[src/rtl/fp_pkg.sv]
// Shared floating-point definitions: rounding modes, sticky-flag bit positions
// and width-derived exponent/mantissa constants.
package fp_pkg;

  typedef enum logic [1:0] {
    RM_RNE = 2'd0,
    RM_RTZ = 2'd1,
    RM_RUP = 2'd2,
    RM_RDN = 2'd3
  } rm_e;

  // Sticky vector layout is {nv, of, uf, nx, zf}.
  localparam int unsigned FLG_ZF = 0;
  localparam int unsigned FLG_NX = 1;
  localparam int unsigned FLG_UF = 2;
  localparam int unsigned FLG_OF = 3;
  localparam int unsigned FLG_NV = 4;
  localparam int unsigned FLG_W  = 5;

  function automatic logic [31:0] all_ones(input int unsigned w);
    logic [31:0] r;
    r = '0;
    for (int unsigned i = 0; i < 32; i++) begin
      if (i < w) r[i] = 1'b1;
    end
    return r;
  endfunction

  function automatic logic [31:0] max_finite_exp(input int unsigned w);
    return all_ones(w) - 32'd1;
  endfunction

endpackage

[src/rtl/fp_pipe_stage.sv]
// Single valid/ready register slice; loads when empty or when its successor loads.
module fp_pipe_stage #(
  parameter int unsigned W = 8
) (
  input  logic         clk_i,
  input  logic         rst_i,
  input  logic         valid_i,
  output logic         ready_o,
  input  logic [W-1:0] data_i,
  output logic         valid_o,
  input  logic         ready_i,
  output logic [W-1:0] data_o
);

  logic         valid_q, valid_d;
  logic [W-1:0] data_q, data_d;

  assign ready_o = !valid_q || ready_i;
  assign valid_o = valid_q;
  assign data_o  = data_q;

  always_comb begin
    valid_d = valid_q;
    data_d  = data_q;
    if (ready_o) begin
      valid_d = valid_i;
      // Payload only moves with a real beat so bubbles leave the data untouched.
      if (valid_i) data_d = data_i;
    end
  end

  always_ff @(posedge clk_i) begin
    if (rst_i) begin
      valid_q <= 1'b0;
      data_q  <= '0;
    end else begin
      valid_q <= valid_d;
      data_q  <= data_d;
    end
  end

endmodule

[src/rtl/fp_result_pack.sv]
// Result-packing stage: stallable alignment pipeline, IEEE-754 special-case
// packing on the last payload stage, registered output and sticky flags.
module fp_result_pack
  import fp_pkg::*;
#(
  parameter int unsigned EXP_W = 8,
  parameter int unsigned MAN_W = 23,
  parameter int unsigned DEPTH = 3
) (
  input  logic             CLK,
  input  logic             RST,
  input  logic             in_valid,
  output logic             in_ready,
  input  logic             in_sign,
  input  logic [EXP_W-1:0] in_exp,
  input  logic [MAN_W:0]   in_man,
  input  logic [1:0]       in_rm,
  input  logic             in_zero,
  input  logic             in_ovf,
  input  logic             in_unf,
  input  logic             in_inv,
  input  logic             in_inx,
  output logic             out_valid,
  input  logic             out_ready,
  output logic             out_sign,
  output logic [EXP_W-1:0] out_exp,
  output logic [MAN_W-1:0] out_man,
  output logic             out_zf,
  output logic             out_of,
  output logic             out_uf,
  output logic             out_nv,
  output logic             out_nx,
  output logic [4:0]       sticky_flags,
  input  logic             flag_clr
);

  localparam int unsigned PW = 1 + EXP_W + MAN_W + 2 + 5;
  localparam int unsigned OW = 1 + EXP_W + MAN_W + FLG_W;

  localparam logic [EXP_W-1:0] EXP_ONES = EXP_W'(all_ones(EXP_W));
  localparam logic [EXP_W-1:0] EXP_MAXF = EXP_W'(max_finite_exp(EXP_W));
  localparam logic [MAN_W-1:0] MAN_ONES = MAN_W'(all_ones(MAN_W));

  // The hidden bit never reaches the packed result, so it is not carried.
  logic hidden_unused;
  assign hidden_unused = in_man[MAN_W];

  logic [PW-1:0] pay [0:DEPTH];
  logic          vld [0:DEPTH+1];
  logic [OW-1:0] pk_pay, out_pay;

  assign pay[0] = {in_sign, in_exp, in_man[MAN_W-1:0], in_rm,
                   in_zero, in_ovf, in_unf, in_inv, in_inx};
  assign vld[0] = in_valid;

  for (genvar k = 0; k <= DEPTH; k++) begin : g_stg
    logic r_o, r_i;
    if (k == DEPTH) begin : g_rlast
      assign r_i = out_ready;
    end else begin : g_rmid
      assign r_i = g_stg[k+1].r_o;
    end

    if (k < DEPTH) begin : g_pay
      fp_pipe_stage #(.W(PW)) u_stage (
        .clk_i  (CLK),
        .rst_i  (RST),
        .valid_i(vld[k]),
        .ready_o(r_o),
        .data_i (pay[k]),
        .valid_o(vld[k+1]),
        .ready_i(r_i),
        .data_o (pay[k+1])
      );
    end else begin : g_out
      fp_pipe_stage #(.W(OW)) u_stage (
        .clk_i  (CLK),
        .rst_i  (RST),
        .valid_i(vld[k]),
        .ready_o(r_o),
        .data_i (pk_pay),
        .valid_o(vld[k+1]),
        .ready_i(r_i),
        .data_o (out_pay)
      );
    end
  end

  assign in_ready  = g_stg[0].r_o;
  assign out_valid = vld[DEPTH+1];

  logic             l_sign, l_zero, l_ovf, l_unf, l_inv, l_inx;
  logic [EXP_W-1:0] l_exp;
  logic [MAN_W-1:0] l_man;
  logic [1:0]       l_rm;

  assign {l_sign, l_exp, l_man, l_rm, l_zero, l_ovf, l_unf, l_inv, l_inx} = pay[DEPTH];

  logic             ovf_inf;
  logic [EXP_W-1:0] pk_exp;
  logic [MAN_W-1:0] pk_man;
  logic [FLG_W-1:0] pk_flags;

  always_comb begin
    unique case (rm_e'(l_rm))
      RM_RNE:  ovf_inf = 1'b1;
      RM_RUP:  ovf_inf = !l_sign;
      RM_RDN:  ovf_inf = l_sign;
      default: ovf_inf = 1'b0;
    endcase

    pk_exp = l_exp;
    pk_man = l_man;
    if (l_inv) begin
      pk_exp = EXP_ONES;
      pk_man = MAN_ONES;
    end else if (l_ovf) begin
      pk_exp = ovf_inf ? EXP_ONES : EXP_MAXF;
      pk_man = ovf_inf ? '0 : MAN_ONES;
    end else if (l_unf) begin
      pk_exp = '0;
    end

    pk_flags         = '0;
    pk_flags[FLG_ZF] = ((pk_exp == '0) && (pk_man == '0)) || l_zero;
    pk_flags[FLG_NV] = l_inv;
    pk_flags[FLG_OF] = !l_inv && l_ovf;
    pk_flags[FLG_UF] = !l_inv && !l_ovf && l_unf && !pk_flags[FLG_ZF];
    pk_flags[FLG_NX] = l_inx || (!l_inv && l_ovf);
  end

  assign pk_pay = {l_sign, pk_exp, pk_man, pk_flags};

  logic [FLG_W-1:0] out_flags;
  assign {out_sign, out_exp, out_man, out_flags} = out_pay;
  assign out_zf = out_flags[FLG_ZF];
  assign out_nx = out_flags[FLG_NX];
  assign out_uf = out_flags[FLG_UF];
  assign out_of = out_flags[FLG_OF];
  assign out_nv = out_flags[FLG_NV];

  logic             out_hs;
  logic [FLG_W-1:0] sticky_q, sticky_d;

  assign out_hs = out_valid && out_ready;

  always_comb begin
    sticky_d = sticky_q;
    if (flag_clr) begin
      sticky_d = out_hs ? out_flags : '0;
    end else if (out_hs) begin
      sticky_d = sticky_q | out_flags;
    end
  end

  always_ff @(posedge CLK) begin
    if (RST) sticky_q <= '0;
    else     sticky_q <= sticky_d;
  end

  assign sticky_flags = sticky_q;

endmodule

[config.mk]
export PLATFORM = asap7
export DESIGN_NAME = fp_result_pack
export DESIGN_NICKNAME = d
export VERILOG_FILES = /design/src/rtl/fp_pkg.sv /design/src/rtl/fp_pipe_stage.sv /design/src/rtl/fp_result_pack.sv
export SDC_FILE = /design/constraint.sdc
export NUM_CORES = 1
export LEC_CHECK = 0
export BUFFER_PORTS_ARGS = -buffer_cell BUFx2_ASAP7_75t_R
export CAP_MARGIN = 20
export CORE_MARGIN = 3
export CORE_UTILIZATION = 55
export CORNER = BC
export CTS_BUF_LIST = BUFx8_ASAP7_75t_R
export DETAILED_ROUTE_END_ITERATION = 7
export GPL_ROUTABILITY_DRIVEN = 0
export PLACE_DENSITY = 0.84
export SLEW_MARGIN = 40
export SYNTH_ARGS = -nofsm -noshare
export SYNTH_HDL_FRONTEND = slang
export SYNTH_HIERARCHICAL = 1
export SYNTH_MINIMUM_KEEP_SIZE = 0
export SYNTH_SLANG_ARGS = --single-unit
[constraint.sdc]
# times in ps, capacitances in fF
create_clock -name CLK -period 520 [get_ports CLK]
set_input_delay 104 -clock CLK [delete_from_list [all_inputs] [get_ports CLK]]
set_output_delay 104 -clock CLK [all_outputs]
set_load 2 [all_outputs]
[asap7_excerpts/config.mk]
# Excerpt of asap7/config.mk
# The design's config.mk overrides what is set with ?=.
export DONT_USE_CELLS          = *x1p*_ASAP7* *xp*_ASAP7*
export DONT_USE_CELLS          += SDF* ICG*
export IO_PLACER_H             ?= M4
export IO_PLACER_V             ?= M5
export PLACE_DENSITY ?= 0.60
export MIN_ROUTING_LAYER       ?= M2
export MIN_CLK_ROUTING_LAYER   ?= M4
export MAX_ROUTING_LAYER       ?= M7
[asap7_excerpts/tech.lef]
# Excerpt of asap7/lef/asap7_tech_1x_201209.lef
LAYER M1
  TYPE ROUTING ;
  DIRECTION VERTICAL ;
  PITCH 0.036 ;
  WIDTH 0.018 ;
END M1
LAYER M2
  TYPE ROUTING ;
  DIRECTION HORIZONTAL ;
  WIDTH 0.018 ;
  PITCH 0.045 0.036 ;
END M2
LAYER M3
  TYPE ROUTING ;
  DIRECTION VERTICAL ;
  PITCH 0.036 ;
  WIDTH 0.018 ;
END M3
LAYER M4
  TYPE ROUTING ;
  DIRECTION HORIZONTAL ;
  PITCH 0.048 ;
  WIDTH 0.024 ;
END M4
LAYER M5
  TYPE ROUTING ;
  DIRECTION VERTICAL ;
  PITCH 0.048 ;
  WIDTH 0.024 ;
END M5
LAYER M6
  TYPE ROUTING ;
  DIRECTION HORIZONTAL ;
  PITCH 0.064 ;
  WIDTH 0.032 ;
END M6
LAYER M7
  TYPE ROUTING ;
  DIRECTION VERTICAL ;
  PITCH 0.064 ;
  WIDTH 0.032 ;
  TYPE ROUTING ;
  DIRECTION VERTICAL ;
END M7
# Excerpt of asap7/lef/asap7sc7p5t_28_R_1x_220121a.lef
SITE asap7sc7p5t
  CLASS CORE ;
  SIZE 0.054 BY 0.270 ;
END asap7sc7p5t
[asap7_excerpts/setRC.tcl]
# Excerpt of asap7/setRC.tcl
# kohm/um and fF/um, for estimates until the routed wires are extracted.
set_layer_rc -layer M2 -resistance 4.62311E-02 -capacitance 1.84542E-01
set_layer_rc -layer M3 -resistance 3.63251E-02 -capacitance 1.53955E-01
set_layer_rc -layer M4 -resistance 2.03083E-02 -capacitance 1.89434E-01
set_layer_rc -layer M5 -resistance 1.93005E-02 -capacitance 1.71593E-01
set_layer_rc -layer M6 -resistance 1.18619E-02 -capacitance 1.76146E-01
set_layer_rc -layer M7 -resistance 1.25311E-02 -capacitance 1.47030E-01
set_wire_rc -signal -resistance 3.23151E-02 -capacitance 1.73323E-01
set_wire_rc -clock -resistance 5.13971E-02 -capacitance 1.44549E-01
[asap7_excerpts/cells.lib]
/* An excerpt, not the whole library; the values are those that the flow read. Cells: for some kinds
   of gate, the type with the most total area after synthesis of the first run. Some cells of the
   worst setup path after layout of the first run are included. Some of that path's arcs have their
   delay table, in full. Units and nominal conditions, the same in each file, are given once. Other
   cells, attributes and tables are omitted. */
/* asap7/lib/NLDM/asap7sc7p5t_AO_RVT_FF_nldm_211120.lib.gz */
library (asap7sc7p5t_AO_RVT_FF_nldm_211120) {
  delay_model : table_lookup;
  capacitive_load_unit (1,ff);
  leakage_power_unit : "1pW";
  time_unit : "1ps";
  voltage_unit : "1V";
  nom_temperature : 0;
  nom_voltage : 0.77;
  operating_conditions (PVT_0P77V_0C) {
    process : 1;
    temperature : 0;
    voltage : 0.77;
  }
  cell (AO21x1_ASAP7_75t_R) {
    area : 0.08748;
    leakage_power () {
      value : 82.0151;
    }
    pin (Y) {
      direction : output;
      function : "(A1 * A2) + (B)";
    }
    pin (A1) {
      direction : input;
      capacitance : 0.620008;
    }
    pin (A2) {
      direction : input;
      capacitance : 0.634173;
    }
    pin (B) {
      direction : input;
      capacitance : 0.634463;
    }
  }
}
/* asap7/lib/NLDM/asap7sc7p5t_INVBUF_RVT_FF_nldm_220122.lib.gz */
library (asap7sc7p5t_INVBUF_RVT_FF_nldm_211120) {
  lu_table_template (delay_template_7x7_x1) {
    variable_1 : input_net_transition;
    variable_2 : total_output_net_capacitance;
  }
  cell (BUFx2_ASAP7_75t_R) {
    area : 0.0729;
    pin (Y) {
      direction : output;
      function : "A";
      timing () {
        related_pin : "A";
        timing_sense : positive_unate;
        timing_type : combinational;
        cell_fall (delay_template_7x7_x1) {
          index_1 ("5, 10, 20, 40, 80, 160, 320");
          index_2 ("1.44, 2.88, 5.76, 11.52, 23.04, 46.08, 92.16");
          values ( \
            "13.3951, 15.6055, 19.421, 26.363, 39.8217, 66.6058, 120.096", \
            "15.033, 17.2451, 21.0313, 27.9712, 41.4448, 68.2199, 121.71", \
            "18.1586, 20.3794, 24.1683, 31.066, 44.5322, 71.325, 124.821", \
            "22.9131, 25.2633, 29.1814, 36.1697, 49.6531, 76.4239, 129.922", \
            "29.5341, 32.0679, 36.0939, 43.2757, 56.7233, 83.4518, 136.725", \
            "38.7051, 41.5085, 45.8997, 53.2235, 66.7106, 93.3994, 146.873", \
            "51.8613, 55.0698, 59.9474, 67.7138, 81.4166, 108.192, 161.789" \
          );
        }
      }
    }
    pin (A) {
      direction : input;
      capacitance : 0.577042;
    }
  }
  cell (INVx1_ASAP7_75t_R) {
    area : 0.04374;
    leakage_power () {
      value : 32.6162;
    }
    pin (Y) {
      direction : output;
      function : "!A";
    }
    pin (A) {
      direction : input;
      capacitance : 0.683716;
    }
  }
}
/* asap7/lib/NLDM/asap7sc7p5t_OA_RVT_FF_nldm_211120.lib.gz */
library (asap7sc7p5t_OA_RVT_FF_nldm_211120) {
  cell (OA211x2_ASAP7_75t_R) {
    area : 0.11664;
    leakage_power () {
      value : 109.87;
    }
    pin (Y) {
      direction : output;
      function : "(A1 * B * C) + (A2 * B * C)";
    }
    pin (A1) {
      direction : input;
      capacitance : 0.541166;
    }
    pin (A2) {
      direction : input;
      capacitance : 0.570419;
    }
    pin (B) {
      direction : input;
      capacitance : 0.437017;
    }
    pin (C) {
      direction : input;
      capacitance : 0.447261;
    }
  }
}
/* asap7/lib/NLDM/asap7sc7p5t_SIMPLE_RVT_FF_nldm_211120.lib.gz */
library (asap7sc7p5t_SIMPLE_RVT_FF_nldm_250407) {
  lu_table_template (delay_template_7x7) {
    variable_1 : input_net_transition;
    variable_2 : total_output_net_capacitance;
  }
  cell (NAND2x1_ASAP7_75t_R) {
    area : 0.08748;
    cell_leakage_power : 73.0228;
    leakage_power () {
      value : 73.0228;
    }
    pin (Y) {
      direction : output;
      function : "(!A) + (!B)";
    }
    pin (A) {
      direction : input;
      capacitance : 1.07898;
    }
    pin (B) {
      direction : input;
      capacitance : 1.08055;
    }
  }
  cell (OR2x2_ASAP7_75t_R) {
    area : 0.08748;
    pin (Y) {
      direction : output;
      function : "(A) + (B)";
      timing () {
        related_pin : "B";
        timing_sense : positive_unate;
        timing_type : combinational;
        cell_fall (delay_template_7x7) {
          index_1 ("5, 10, 20, 40, 80, 160, 320");
          index_2 ("1.44, 2.88, 5.76, 11.52, 23.04, 46.08, 92.16");
          values ( \
            "16.225, 18.6723, 22.7741, 29.9902, 43.6245, 70.4818, 124.008", \
            "17.7157, 20.1673, 24.2669, 31.485, 45.1278, 71.9987, 125.53", \
            "20.7449, 23.1828, 27.2918, 34.5244, 48.1613, 75.0262, 128.562", \
            "25.3558, 27.8826, 32.067, 39.4018, 53.0628, 79.912, 133.431", \
            "31.7211, 34.3749, 38.662, 46.0449, 59.873, 86.7579, 140.292", \
            "40.5492, 43.4688, 47.965, 55.4839, 69.2089, 96.2105, 149.902", \
            "53.1257, 56.3535, 61.3534, 69.1992, 83.0302, 109.82, 163.451" \
          );
        }
      }
    }
    pin (A) {
      direction : input;
      capacitance : 0.574119;
    }
    pin (B) {
      direction : input;
      capacitance : 0.572042;
    }
  }
}
/* asap7/lib/NLDM/asap7sc7p5t_SEQ_RVT_FF_nldm_220123.lib */
library (asap7sc7p5t_SEQ_RVT_FF_nldm_220123) {
  cell (DFFHQNx1_ASAP7_75t_R) {
    area : 0.2916;
    leakage_power () {
      value : 150.698;
    }
    pin (QN) {
      direction : output;
      function : "IQN";
    }
    pin (CLK) {
      direction : input;
      capacitance : 0.52201;
    }
    pin (D) {
      direction : input;
      capacitance : 0.62135;
    }
    ff (IQN,IQNN) {
      clocked_on : "CLK";
      next_state : "!D";
    }
  }
}
# After elaboration in Yosys (flattened, before gate mapping)
# Index checks and enable logic that the tools add are counted.
[word_totals] register_bits=163 in_bits=45 out_inout_bits=44 elab_cells=51
[op_classes] eq_ne=2 mux=11 n_bitwise=1 n_reduce_logical=28
[ops] cell="$mux W23" count=3
[ops] cell="$mux W8" count=3
[ops] cell="$logic_not A23 Y1" count=1
[ops] cell="$mux W5" count=3
[ops] cell="$logic_not A1 Y1" count=8
[ops] cell="$logic_not A8 Y1" count=1
[ops] cell="$reduce_and A2 Y1" count=4
[ops] cell="$logic_and A1 B1 Y1" count=6
[ops] cell="$logic_or A1 B1 Y1" count=6
[ops] cell="$or A5 B5 Y5" count=1
[ops] cell="$eq A2 B2 Y1 const B" count=2
[ops] cell="$pmux W1 S3" count=1
[ops] cell="$logic_not A2 Y1" count=1
[ops] cell="$reduce_bool A2 Y1" count=1
[ops] cell="$mux W1" count=1

# Logic depth before layout (Yosys ltp)
# Gate-level depths: netlist of the first run.
[logic_depth] ltp_word=10 mapped_depth=7 depth_no_buf=6

# Cells and area by module
# Netlist of the first run, hierarchy kept.
[modules_own_cells] module="fp_pipe_stage at g_stg[0].g_pay.u_stage ..." instances=3 cells_per_inst=176 area_per_inst_um2=22.905 seq_area_each_um2=11.664
[modules_own_cells] module="fp_pipe_stage at g_stg[3].g_out.u_stage" instances=1 cells_per_inst=166 area_per_inst_um2=21.812 seq_area_each_um2=11.081
[modules_own_cells] module="fp_result_pack" instances=1 cells_per_inst=92 area_per_inst_um2=9.550 seq_area_each_um2=1.458

# Worst setup path before layout of the first run
# OpenSTA, ideal clock, no wires.
[synth_path] path_kind="input-to-output" start="input port out_ready" end="output port in_ready" arrival_time_ps=186.4 required_time_ps=416.0 slack_ps=229.6 stages=4 path_buffers=0 path_cell_list="OR2x2 OR2x2 OR2x2 OR2x2"
[synth_via] elab_chain_cells=4
[synth_lines] item="start: declaration" line="fp_result_pack.sv:24" rtl="input logic out_ready,"
[synth_lines] item="$logic_or A1 B1 Y1 (2 in series)" line="fp_pipe_stage.sv:18" rtl="assign ready_o = !valid_q || ready_i;"
[synth_lines] item="net g_stg[1].r_i" line="fp_result_pack.sv:57" rtl="logic r_o, r_i;"
[synth_lines] item="$logic_or A1 B1 Y1" line="fp_pipe_stage.sv:18"
[synth_lines] item="net g_stg[0].r_i" line="fp_result_pack.sv:57"
[synth_lines] item="$logic_or A1 B1 Y1" line="fp_pipe_stage.sv:18"
[synth_lines] item="end: declaration" line="fp_result_pack.sv:13" rtl="output logic in_ready,"
# The timed path passes the listed nets, and every way through them passes these cells.

# Worst setup path in the final report of the first run
[layout_path] start="input port out_ready" end="output port in_ready"
[layout_via] elab_chain_cells=4
[layout_lines] item="$logic_or A1 B1 Y1" line="fp_pipe_stage.sv:18"
[layout_lines] item="net g_stg[2].r_i" line="fp_result_pack.sv:57"
[layout_lines] item="$logic_or A1 B1 Y1" line="fp_pipe_stage.sv:18"
[layout_lines] item="net g_stg[1].r_i" line="fp_result_pack.sv:57"
[layout_lines] item="$logic_or A1 B1 Y1" line="fp_pipe_stage.sv:18"
[layout_lines] item="net g_stg[0].r_i" line="fp_result_pack.sv:57"
[layout_lines] item="$logic_or A1 B1 Y1" line="fp_pipe_stage.sv:18"
# The timed path passes the listed nets, and every way through them passes these cells.

# Use of the excerpt's cells after synthesis of the first run
[synth_cell_usage] cell="DFFHQNx1" count=163 area_um2=47.531
[synth_cell_usage] cell="OA211x2" count=155 area_um2=18.079
[synth_cell_usage] cell="NAND2x1" count=151 area_um2=13.209
[synth_cell_usage] cell="INVx1" count=176 area_um2=7.698
[synth_cell_usage] cell="AO21x1" count=35 area_um2=3.062
[synth_cell_usage] cell="BUFx2" count=27 area_um2=1.968
[synth_cell_usage] cell="OR2x2" count=8 area_um2=0.700
[synth_cell_usage] cell="other types (15)" count=71 area_um2=7.829
[synth_cell_usage] cell="all cells" count=786 area_um2=100.077

# Slew, load and delay along the final worst setup path of the first run
# Loads are pin plus wire capacitance. Wire resistance can move a delay away from a plain table lookup.
[layout_launch] path_kind="input-to-output" port_arrival_ps=104.0
[layout_path_arcs] cell="BUFx2" arc="A -> Y" edges="fall -> fall" input_wire_delay_ps=0.2 in_slew_ps=0.5 load_fF=3.14 cell_delay_ps=14.3 t_out_ps=118.5
[layout_path_arcs] cell="OR2x2" arc="B -> Y" edges="fall -> fall" input_wire_delay_ps=0.4 in_slew_ps=11.5 load_fF=4.41 cell_delay_ps=22.4 t_out_ps=141.3
[layout_path_arcs] cell="OR2x2" arc="B -> Y" edges="fall -> fall" input_wire_delay_ps=0.9 in_slew_ps=16.8 load_fF=4.06 cell_delay_ps=23.6 t_out_ps=165.8
[layout_path_arcs] cell="OR2x2" arc="B -> Y" edges="fall -> fall" input_wire_delay_ps=0.7 in_slew_ps=15.7 load_fF=4.19 cell_delay_ps=23.4 t_out_ps=189.9
[layout_path_arcs] cell="OR2x2" arc="B -> Y" edges="fall -> fall" input_wire_delay_ps=0.7 in_slew_ps=16.0 load_fF=2.09 cell_delay_ps=20.5 t_out_ps=211.2
[layout_path_arcs] cell="BUFx2" arc="A -> Y" edges="fall -> fall" input_wire_delay_ps=0.2 in_slew_ps=10.2 load_fF=2.42 cell_delay_ps=16.5 t_out_ps=227.9
[layout_path_end] arrival_time_ps=228.1 required_time_ps=416.0 slack_ps=187.9

==> metrics.md, run 1 <==
| Metric | Value |
|---|---|
| FF+latch area | `47.5 sq um` |
| Slew @ Worst Pin | `155 ps` |
| Drt total wl | `1690 um` |
| Skew final | `3.43 ps` |
| Largest net degree at the start of global routing | `61` |
| Die ar. | `380 sq um` |
| Crit. End Element | `output pin` |
| Yosys reg bits | `163` |
| CTS Buf Count | `17` |
| Synthesized cell area | `100 sq um` |
| I/O Pins | `89` |
| Final min period | `332 ps` |
| DRC Markers | `0` |
| LEAKAGE | `68.6 nW` |
| CP top delay family | `simple AND/OR/NAND/NOR gates` |
| Pre-CTS setup slack | `169 ps` |
| Status | `finished, final reports clean` |
| Area of the core | `178 sq um` |
| Max stage delay on crit path | `24 ps` |
| Yosys cell types | `22` |
| GR Util All Layers | `0.0535` |
| Vias in the first global route | `5580` |
| PwrDens | `9140 nW/um^2` |
| Layout cell share with drive strength beyond 1 | `0.350` |
| Critical path class | `input port to output pin` |
| Hold Path End | `sticky_flags[1]$_SDFFE_PP0P_` |
| GR Util M2 | `0.128` |
| CTS tree | `done` |
| Post-route setup TNS | `0 ps` |
| Die Y | `19.5 um` |
| M3 Resource Use GR | `0.0832` |
| Worst endpoint required time | `416 ps` |
| Worst hold start | `sticky_flags[1]$_SDFFE_PP0P_` |
| CP startpoint kind | `input port` |
| Hold Path Cell Cnt | `3` |
| Grt ovf | `0` |
| # hold bufs at CTS | `0` |
| Layout filler cell count | `907` |
| Reg clk slew, reported paths | `13 ps` |
| Final-report max-slew violation count | `0` |
| Maxcap violations | `0` |
| Initial drt markers | `257` |
| Vias per cell | `6.48` |
| Area of the multi-input gates | `40.1 sq um` |
| CTS Buffer Depth | `2` |
| Worst Hold Class | `flip-flop to flip-flop` |
| Starting Density | `0.563` |
| Root Buffer Master | `BUFx8` |
| Routed Antenna Nets | `0` |
| R2R Setup Slk | `240 ps` |
| First-pass GRT wire length | `2700 um` |
| Sequence of cells on the critical path | `BUFx2 -> OR2x2 -> OR2x2 -> OR2x2 -> OR2x2 -> BUFx2` |
| Final HPWL DP | `1240 um` |
| Syn nets | `831` |
| Final Setup Violations | `0` |
| Router iterations before antenna repair | `4` |
| Clock latency on the worst-skew pair | `49 ps` |
| Worst path bufs/invs | `2` |
| Grt M4 use | `0.0284` |
| Area Overhead vs Synth | `10.2%` |
| GRT busiest layer | `M2` |
| Row count | `49` |
| Tcrit/Tclk final | `0.639` |
| Slowest CP cell | `OR2x2` |
| Fmax | `3.01 GHz` |
| Mapped Cells | `786` |
| # diodes | `0` |
| Crit path top cell by count | `OR2x2` |
| FF-to-FF End | `g_stg[0].g_pay.u_stage/data_o[18]$_SDFFE_PP0P_` |
| Layout net count | `889` |
| Worst vdd ir | `2670 uV` |
| Asr flop ratio synth | `0` |
| Port-buffer cells | `87` |
| H-Tree Level Count | `4` |
| RR Startpoint | `g_stg[3].g_out.u_stage/valid_o$_SDFFE_PP0P_` |
| Yosys warning total | `36` |
| Syn_area_per_cell | `0.127 sq um` |
| Routed WL per cell | `1.77 um` |
| Slew headroom | `0.514` |
| RSZ-0062 raised after global routing | `no` |
| Synth Flop Type | `DFFHQNx1` |
| CP max FO | `4` |
| Final Hold Fails | `0` |
| Vias | `6191` |
| Post-CTS setup buffers | `0` |
| Reg2Reg Depth | `7` |
| Post-route setup slack | `188 ps` |
| Die X | `19.5 um` |
| Post_cts resized | `0` |
| CP Data Arrival Time | `228 ps` |
| Clock Sinks | `163` |
| Sequential fraction of the synthesis area | `0.475` |
## placed cells by master, fill, tap and decap left out, types with 2 or more instances in the layout
cell type | netlist | final
INVx1 | 176 | 177
DFFHQNx1 | 163 | 163
OA211x2 | 155 | 155
NAND2x1 | 151 | 151
BUFx2 | 27 | 87
AO21x1 | 35 | 35
BUFx8 | 0 | 18
AND2x2 | 10 | 10
OR2x2 | 8 | 8
AOI21x1 | 6 | 6
NOR2x1 | 6 | 6
OAI21x1 | 5 | 5
AOI22x1 | 5 | 5
OR4x1 | 4 | 4
BUFx6f | 8 | 4
INVx5 | 0 | 3
INVx4 | 0 | 3
CKINVDCx5p33 | 0 | 3
OR3x1 | 2 | 2
OR5x1 | 2 | 2
INVx2 | 0 | 2
## per-layer routing
metal  part of all wire  wire, um  vias up
M1                    -         -     2646
M2                 0.44       739     3212
M3                 0.39       659      279
M4                 0.12       196       54
M5                0.056        95        0
M6                    0         0        0
M7                    0         0        -
## logic make-up (layout without fill, tap and decap cells)
logic type	Yosys count	in the layout	share of synthesized area
buf+inv	229	300	0.124
compound gates	210	210	0.238
simple gates	183	183	0.161
flops	163	163	0.475
xor+xnor	1	1	0.00160
## layout make-up
type | count | area share
flip-flops and latches | 163 | 0.431
repair buffers | 92 | 0.0636
clock buffers | 18 | 0.0286
multi-input cells | 394 | 0.364
clock inverters | 14 | 0.0171
well taps | 98 | 0.0259
inverters | 176 | 0.0698
## Yosys cell counts (4+ instances only)
library cell | count | share of area
INVx1 | 176 | 0.077
DFFHQNx1 | 163 | 0.47
OA211x2 | 155 | 0.18
NAND2x1 | 151 | 0.13
AO21x1 | 35 | 0.031
BUFx2 | 27 | 0.020
BUFx3 | 18 | 0.016
AND2x2 | 10 | 0.0087
BUFx6f | 8 | 0.012
OR2x2 | 8 | 0.0070
AOI21x1 | 6 | 0.0070
NOR2x1 | 6 | 0.0052
AOI22x1 | 5 | 0.0073
OAI21x1 | 5 | 0.0058
OR4x1 | 4 | 0.0041
## flip-flops by register name, indices dropped and copies added (netlist names)
signal,flops
g_stg.g_pay.u_stage/data_o,117
g_stg.g_out.u_stage/data_o,37
sticky_flags,5
g_stg.g_pay.u_stage/valid_o,3
g_stg.g_out.u_stage/valid_o,1
## through the flow
step | total power (W) | utilization | hold slack, ps | cell area (sq um) | instances
5_1_grt | 0.00103 | 0.620 | 49.2 | 110 | 955
6_report | 0.00101 | 0.620 | 45.6 | 110 | 955
4_1_cts | 0.00101 | 0.620 | 45.5 | 110 | 955
3_5_place_dp | 0.000661 | 0.592 | 45.1 | 105 | 923
2_1_floorplan | 0.000644 | - | 50.0 | 100 | 786
3_3_place_gp | 0.000660 | 0.592 | 44.9 | 105 | 923
## report_power, final
| part | total, W | switching (W) | internal, W |
|---|---|---|---|
| sequential | 0.000522 | 0.0000188 | 0.000504 |
| clock | 0.000362 | 0.000188 | 0.000173 |
| combinational | 0.000124 | 0.0000587 | 0.0000654 |
## worst min-delay path: cells and delay by family (launching register included)
kind            cells  cell delay (ps)
compound gates      1                8
buf+inv             1                8
flops               1               35
simple gates        1                7
## worst max-delay path by stage
stage | start | endpoint | slack (ps) | cells past startpoint
after floorplan | out_ready | in_ready | 230 | 4
after detailed placement | out_ready | g_stg[0].g_pay.u_stage/data_o[18]$_SDFFE_PP0P_ | 169 | 8
after global placement | out_ready | g_stg[0].g_pay.u_stage/data_o[19]$_SDFFE_PP0P_ | 171 | 8
final | out_ready | in_ready | 188 | 6
after CTS | out_ready | in_ready | 190 | 6
after global routing | out_ready | in_ready | 186 | 6
(Power assumes the default switching activity.)
==> run 2, diff against run 1 <==
- ABC_AREA: unset -> 1
- clock period: 520 -> 320 ps (I/O delays scaled with it)
==> run 2 against run 1 <==
Compared with the run above:
- die area increased by 14%
- first-iteration DRC count is 47% lower
- routed wire length up 2.6%
- hold slack got worse by 17 ps
- global-route usage is 0.32 points lower
- synthesized cell count increased by 24%
- clock skew about the same
- sequential share of layout area fell by 6.2 points
- critical path type is now flip-flop to output pin
- largest cell class is now multi-input combinational cells
==> metrics.md, run 2 <==
| Metric | Value |
|---|---|
| I/O Pins | `89 (unchanged)` |
| Final Hold Fails | `0 (unchanged)` |
| # diodes | `0 (unchanged)` |
| Maxcap violations | `0 (unchanged)` |
| Row count | `53 (+8.2%)` |
| WL M2 | `800 um (+8.3%)` |
| Reg clk slew, reported paths | `14 ps (about the same)` |
| FF+latch area | `47.5 sq um (unchanged)` |
| CTS Buffer Depth | `2 (unchanged)` |
| Layout net count | `1081 (+22%)` |
| Status | `finished, final reports clean` |
| Routed Antenna Nets | `0 (unchanged)` |
| GR Util All Layers | `0.0503 (-0.00322)` |
| Vias in the first global route | `6099 (+9.3%)` |
| RSZ-0062 raised after global routing | `no` |
| Layout Utilization | `0.611 (-0.00891)` |
| Post-route setup TNS | `0 ps (unchanged)` |
| Leading area contributor after synthesis | `DFFHQNx1` |
| Final-report max-slew violation count | `0 (unchanged)` |
| Worst Hold Class | `input port to flip-flop` |
| CTS Buf Count | `17 (unchanged)` |
| Initial drt markers | `135 (-47%)` |
| Area of the multi-input gates | `57.5 sq um (+43%)` |
| Area of the core | `211 sq um (+19%)` |
| Largest register FFs | `117 (unchanged)` |
| Top post-synthesis cells by count | `INVx1 (189), OAI21x1 (167), DFFHQNx1 (163), AND2x2 (138), NOR2x1 (134)` |
| R2R Setup Slk | `70 ps (-170 ps)` |
| Yosys warning total | `36 (unchanged)` |
| Largest net degree at the start of global routing | `80 (+31%)` |
| Grt ovf | `0 (unchanged)` |
| Yosys reg bits | `163 (unchanged)` |
| CTS tree | `done` |
| Final HPWL DP | `1350 um (+8.4%)` |
| Yosys cell types | `26 (+18%)` |
| Layout cell share with drive strength beyond 1 | `0.322 (-0.0285)` |
| Sequential fraction of the synthesis area | `0.395 (-0.0797)` |
| PwrDens | `13300 nW/um^2 (+46%)` |
| M3 wire len | `693 um (+5.2%)` |
| Slew @ Worst Pin | `163 ps (+7.20 ps)` |
| Vias per cell | `5.68 (-12%)` |
| DR WL M4 | `151 um (-23%)` |
| Die ar. | `432 sq um (+14%)` |
| Area Overhead vs Synth | `7.16%` |
| Port-buffer cells | `87 (unchanged)` |
| Die Y | `20.8 um (+6.7%)` |
| Root Buffer Master | `BUFx8` |
| Drt total wl | `1730 um (+2.6%)` |
| Most frequent cells in the layout | `INVx1 (190), OAI21x1 (167), DFFHQNx1 (163)` |
| Final Setup Violations | `0 (unchanged)` |
| Count leader, synth | `INVx1` |
| Worst vdd ir | `4900 uV (+84%)` |
| Syn nets | `1019 (+23%)` |
| Skew final | `3.41 ps (-0.0207 ps)` |
| Asr flop ratio synth | `0 (unchanged)` |
| First-pass GRT wire length | `2890 um (+6.9%)` |
| Routed WL per cell | `1.50 um (-15%)` |
| CP max FO | `3 (-1)` |
| H-Tree Level Count | `4 (unchanged)` |
| Worst endpoint required time | `256 ps (-160 ps)` |
| Synth Flop Type | `DFFHQNx1` |
| Post-CTS setup buffers | `0 (unchanged)` |
| Synth area leaders | `DFFHQNx1 (40%), OAI21x1 (16%), AND2x2 (10%), NOR2x1 (9.7%), INVx1 (6.9%)` |
| Die X | `20.8 um (+6.7%)` |
| Clock Sinks | `163 (unchanged)` |
| Fmax | `3.84 GHz` |
| Critical path class | `flip-flop to output pin` |
| Syn_area_per_cell | `0.123 sq um (-3.0%)` |
| CP Data Arrival Time | `196 ps (-32 ps)` |
| Synthesized cell area | `120 sq um (+20%)` |
| Most common cell after layout, fill and taps aside | `INVx1` |
| # hold bufs at CTS | `0 (unchanged)` |
| Router iterations before antenna repair | `4 (unchanged)` |
| Synth top area share | `0.395 (-0.0797)` |
| Post_cts resized | `0 (unchanged)` |
| LEAKAGE | `80.2 nW (+17%)` |
| Clock latency on the worst-skew pair | `48 ps (about the same)` |
| Mapped Cells | `974 (+24%)` |
| Starting Density | `0.570 (+0.00754)` |
| Vias | `6559 (+5.9%)` |
| Crit. End Element | `output pin` |
| CP startpoint kind | `flip-flop` |
| Tcrit/Tclk final | `0.813` |
| Layout filler cell count | `1128 (+24%)` |
| DRC Markers | `0 (unchanged)` |
| Final min period | `260 ps` |
| Slew headroom | `0.492 (-0.0225)` |
run 2: changes by cell type after synthesis, sizes merged, moves of 8 or more:
| cell | delta |
|---|---|
| INV | +21 |
| AND2 | +150 |
| OA211 | -155 |
| NOR2 | +160 |
| OAI21 | +162 |
| AO21 | -8 |
| NAND2 | -139 |
run 2: final cells by class:
cell class	instances	area share
inverters	197	0.0680
well taps	106	0.0240
repair buffers	100	0.0612
clock inverters	12	0.00611
clock buffers	19	0.0258
multi-input cells	557	0.446
flip-flops and latches	163	0.369
run 2: stage by stage:
step	total power [W]	hold slack (ps)	cells	setup slack [ps]	area (sq um)
after floorplan	0.00115	44.7	974	65.1	120
after global routing	0.00177	25.5	1154	52.8	129
after CTS	0.00173	25.8	1154	57.7	129
final	0.00172	28.3	1154	59.9	129
after detailed placement	0.00119	46.8	1123	67.8	125
after global placement	0.00118	46.0	1123	72.3	125
run 2: power breakdown:
part	switching, W	internal, W	total, W	leakage [nW]
combinational	0.000176	0.000144	0.000320	50.4
clock	0.000273	0.000281	0.000555	3.38
sequential	0.0000239	0.000820	0.000844	26.5
total	0.000473	0.00125	0.00172	80.2
run 2: path summary, 6_finish.rpt:
path	startpoint	endpoint	cells after the start
worst max-delay path	g_stg[3].g_out.u_stage/valid_o$_SDFFE_PP0P_	in_ready	5
worst min-delay path	in_ovf	g_stg[0].g_pay.u_stage/data_o[3]$_SDFFE_PP0P_	3
worst max register to register	g_stg[2].g_pay.u_stage/data_o[3]$_SDFFE_PP0P_	g_stg[3].g_out.u_stage/data_o[2]$_SDFFE_PP0P_	12
worst min register to register	g_stg[1].g_pay.u_stage/data_o[2]$_SDFFE_PP0P_	g_stg[2].g_pay.u_stage/data_o[2]$_SDFFE_PP0P_	3
run 2: per-layer routing:
metal,share of wire,up-vias,GRT usage
M1,-,3027,-
M2,0.46,3276,0.124
M3,0.40,194,0.0792
M4,0.087,62,0.0218
M5,0.051,0,0.0244
M6,0,0,0
M7,0,-,0
run 2: cells by family (layout without fill, tap and decap cells):
logic type      after synthesis  after routing  share of synthesized area
flops                       163            163                      0.395
buf+inv                     254            328                      0.127
compound gates              213            213                      0.200
simple gates                344            344                      0.278
run 2: critical path, stage by stage, from the launching register on:
cell	delay, ps
DFFHQNx1	43
OR2x2	24
OR2x2	22
OR2x2	22
OR2x2	20
BUFx2	17
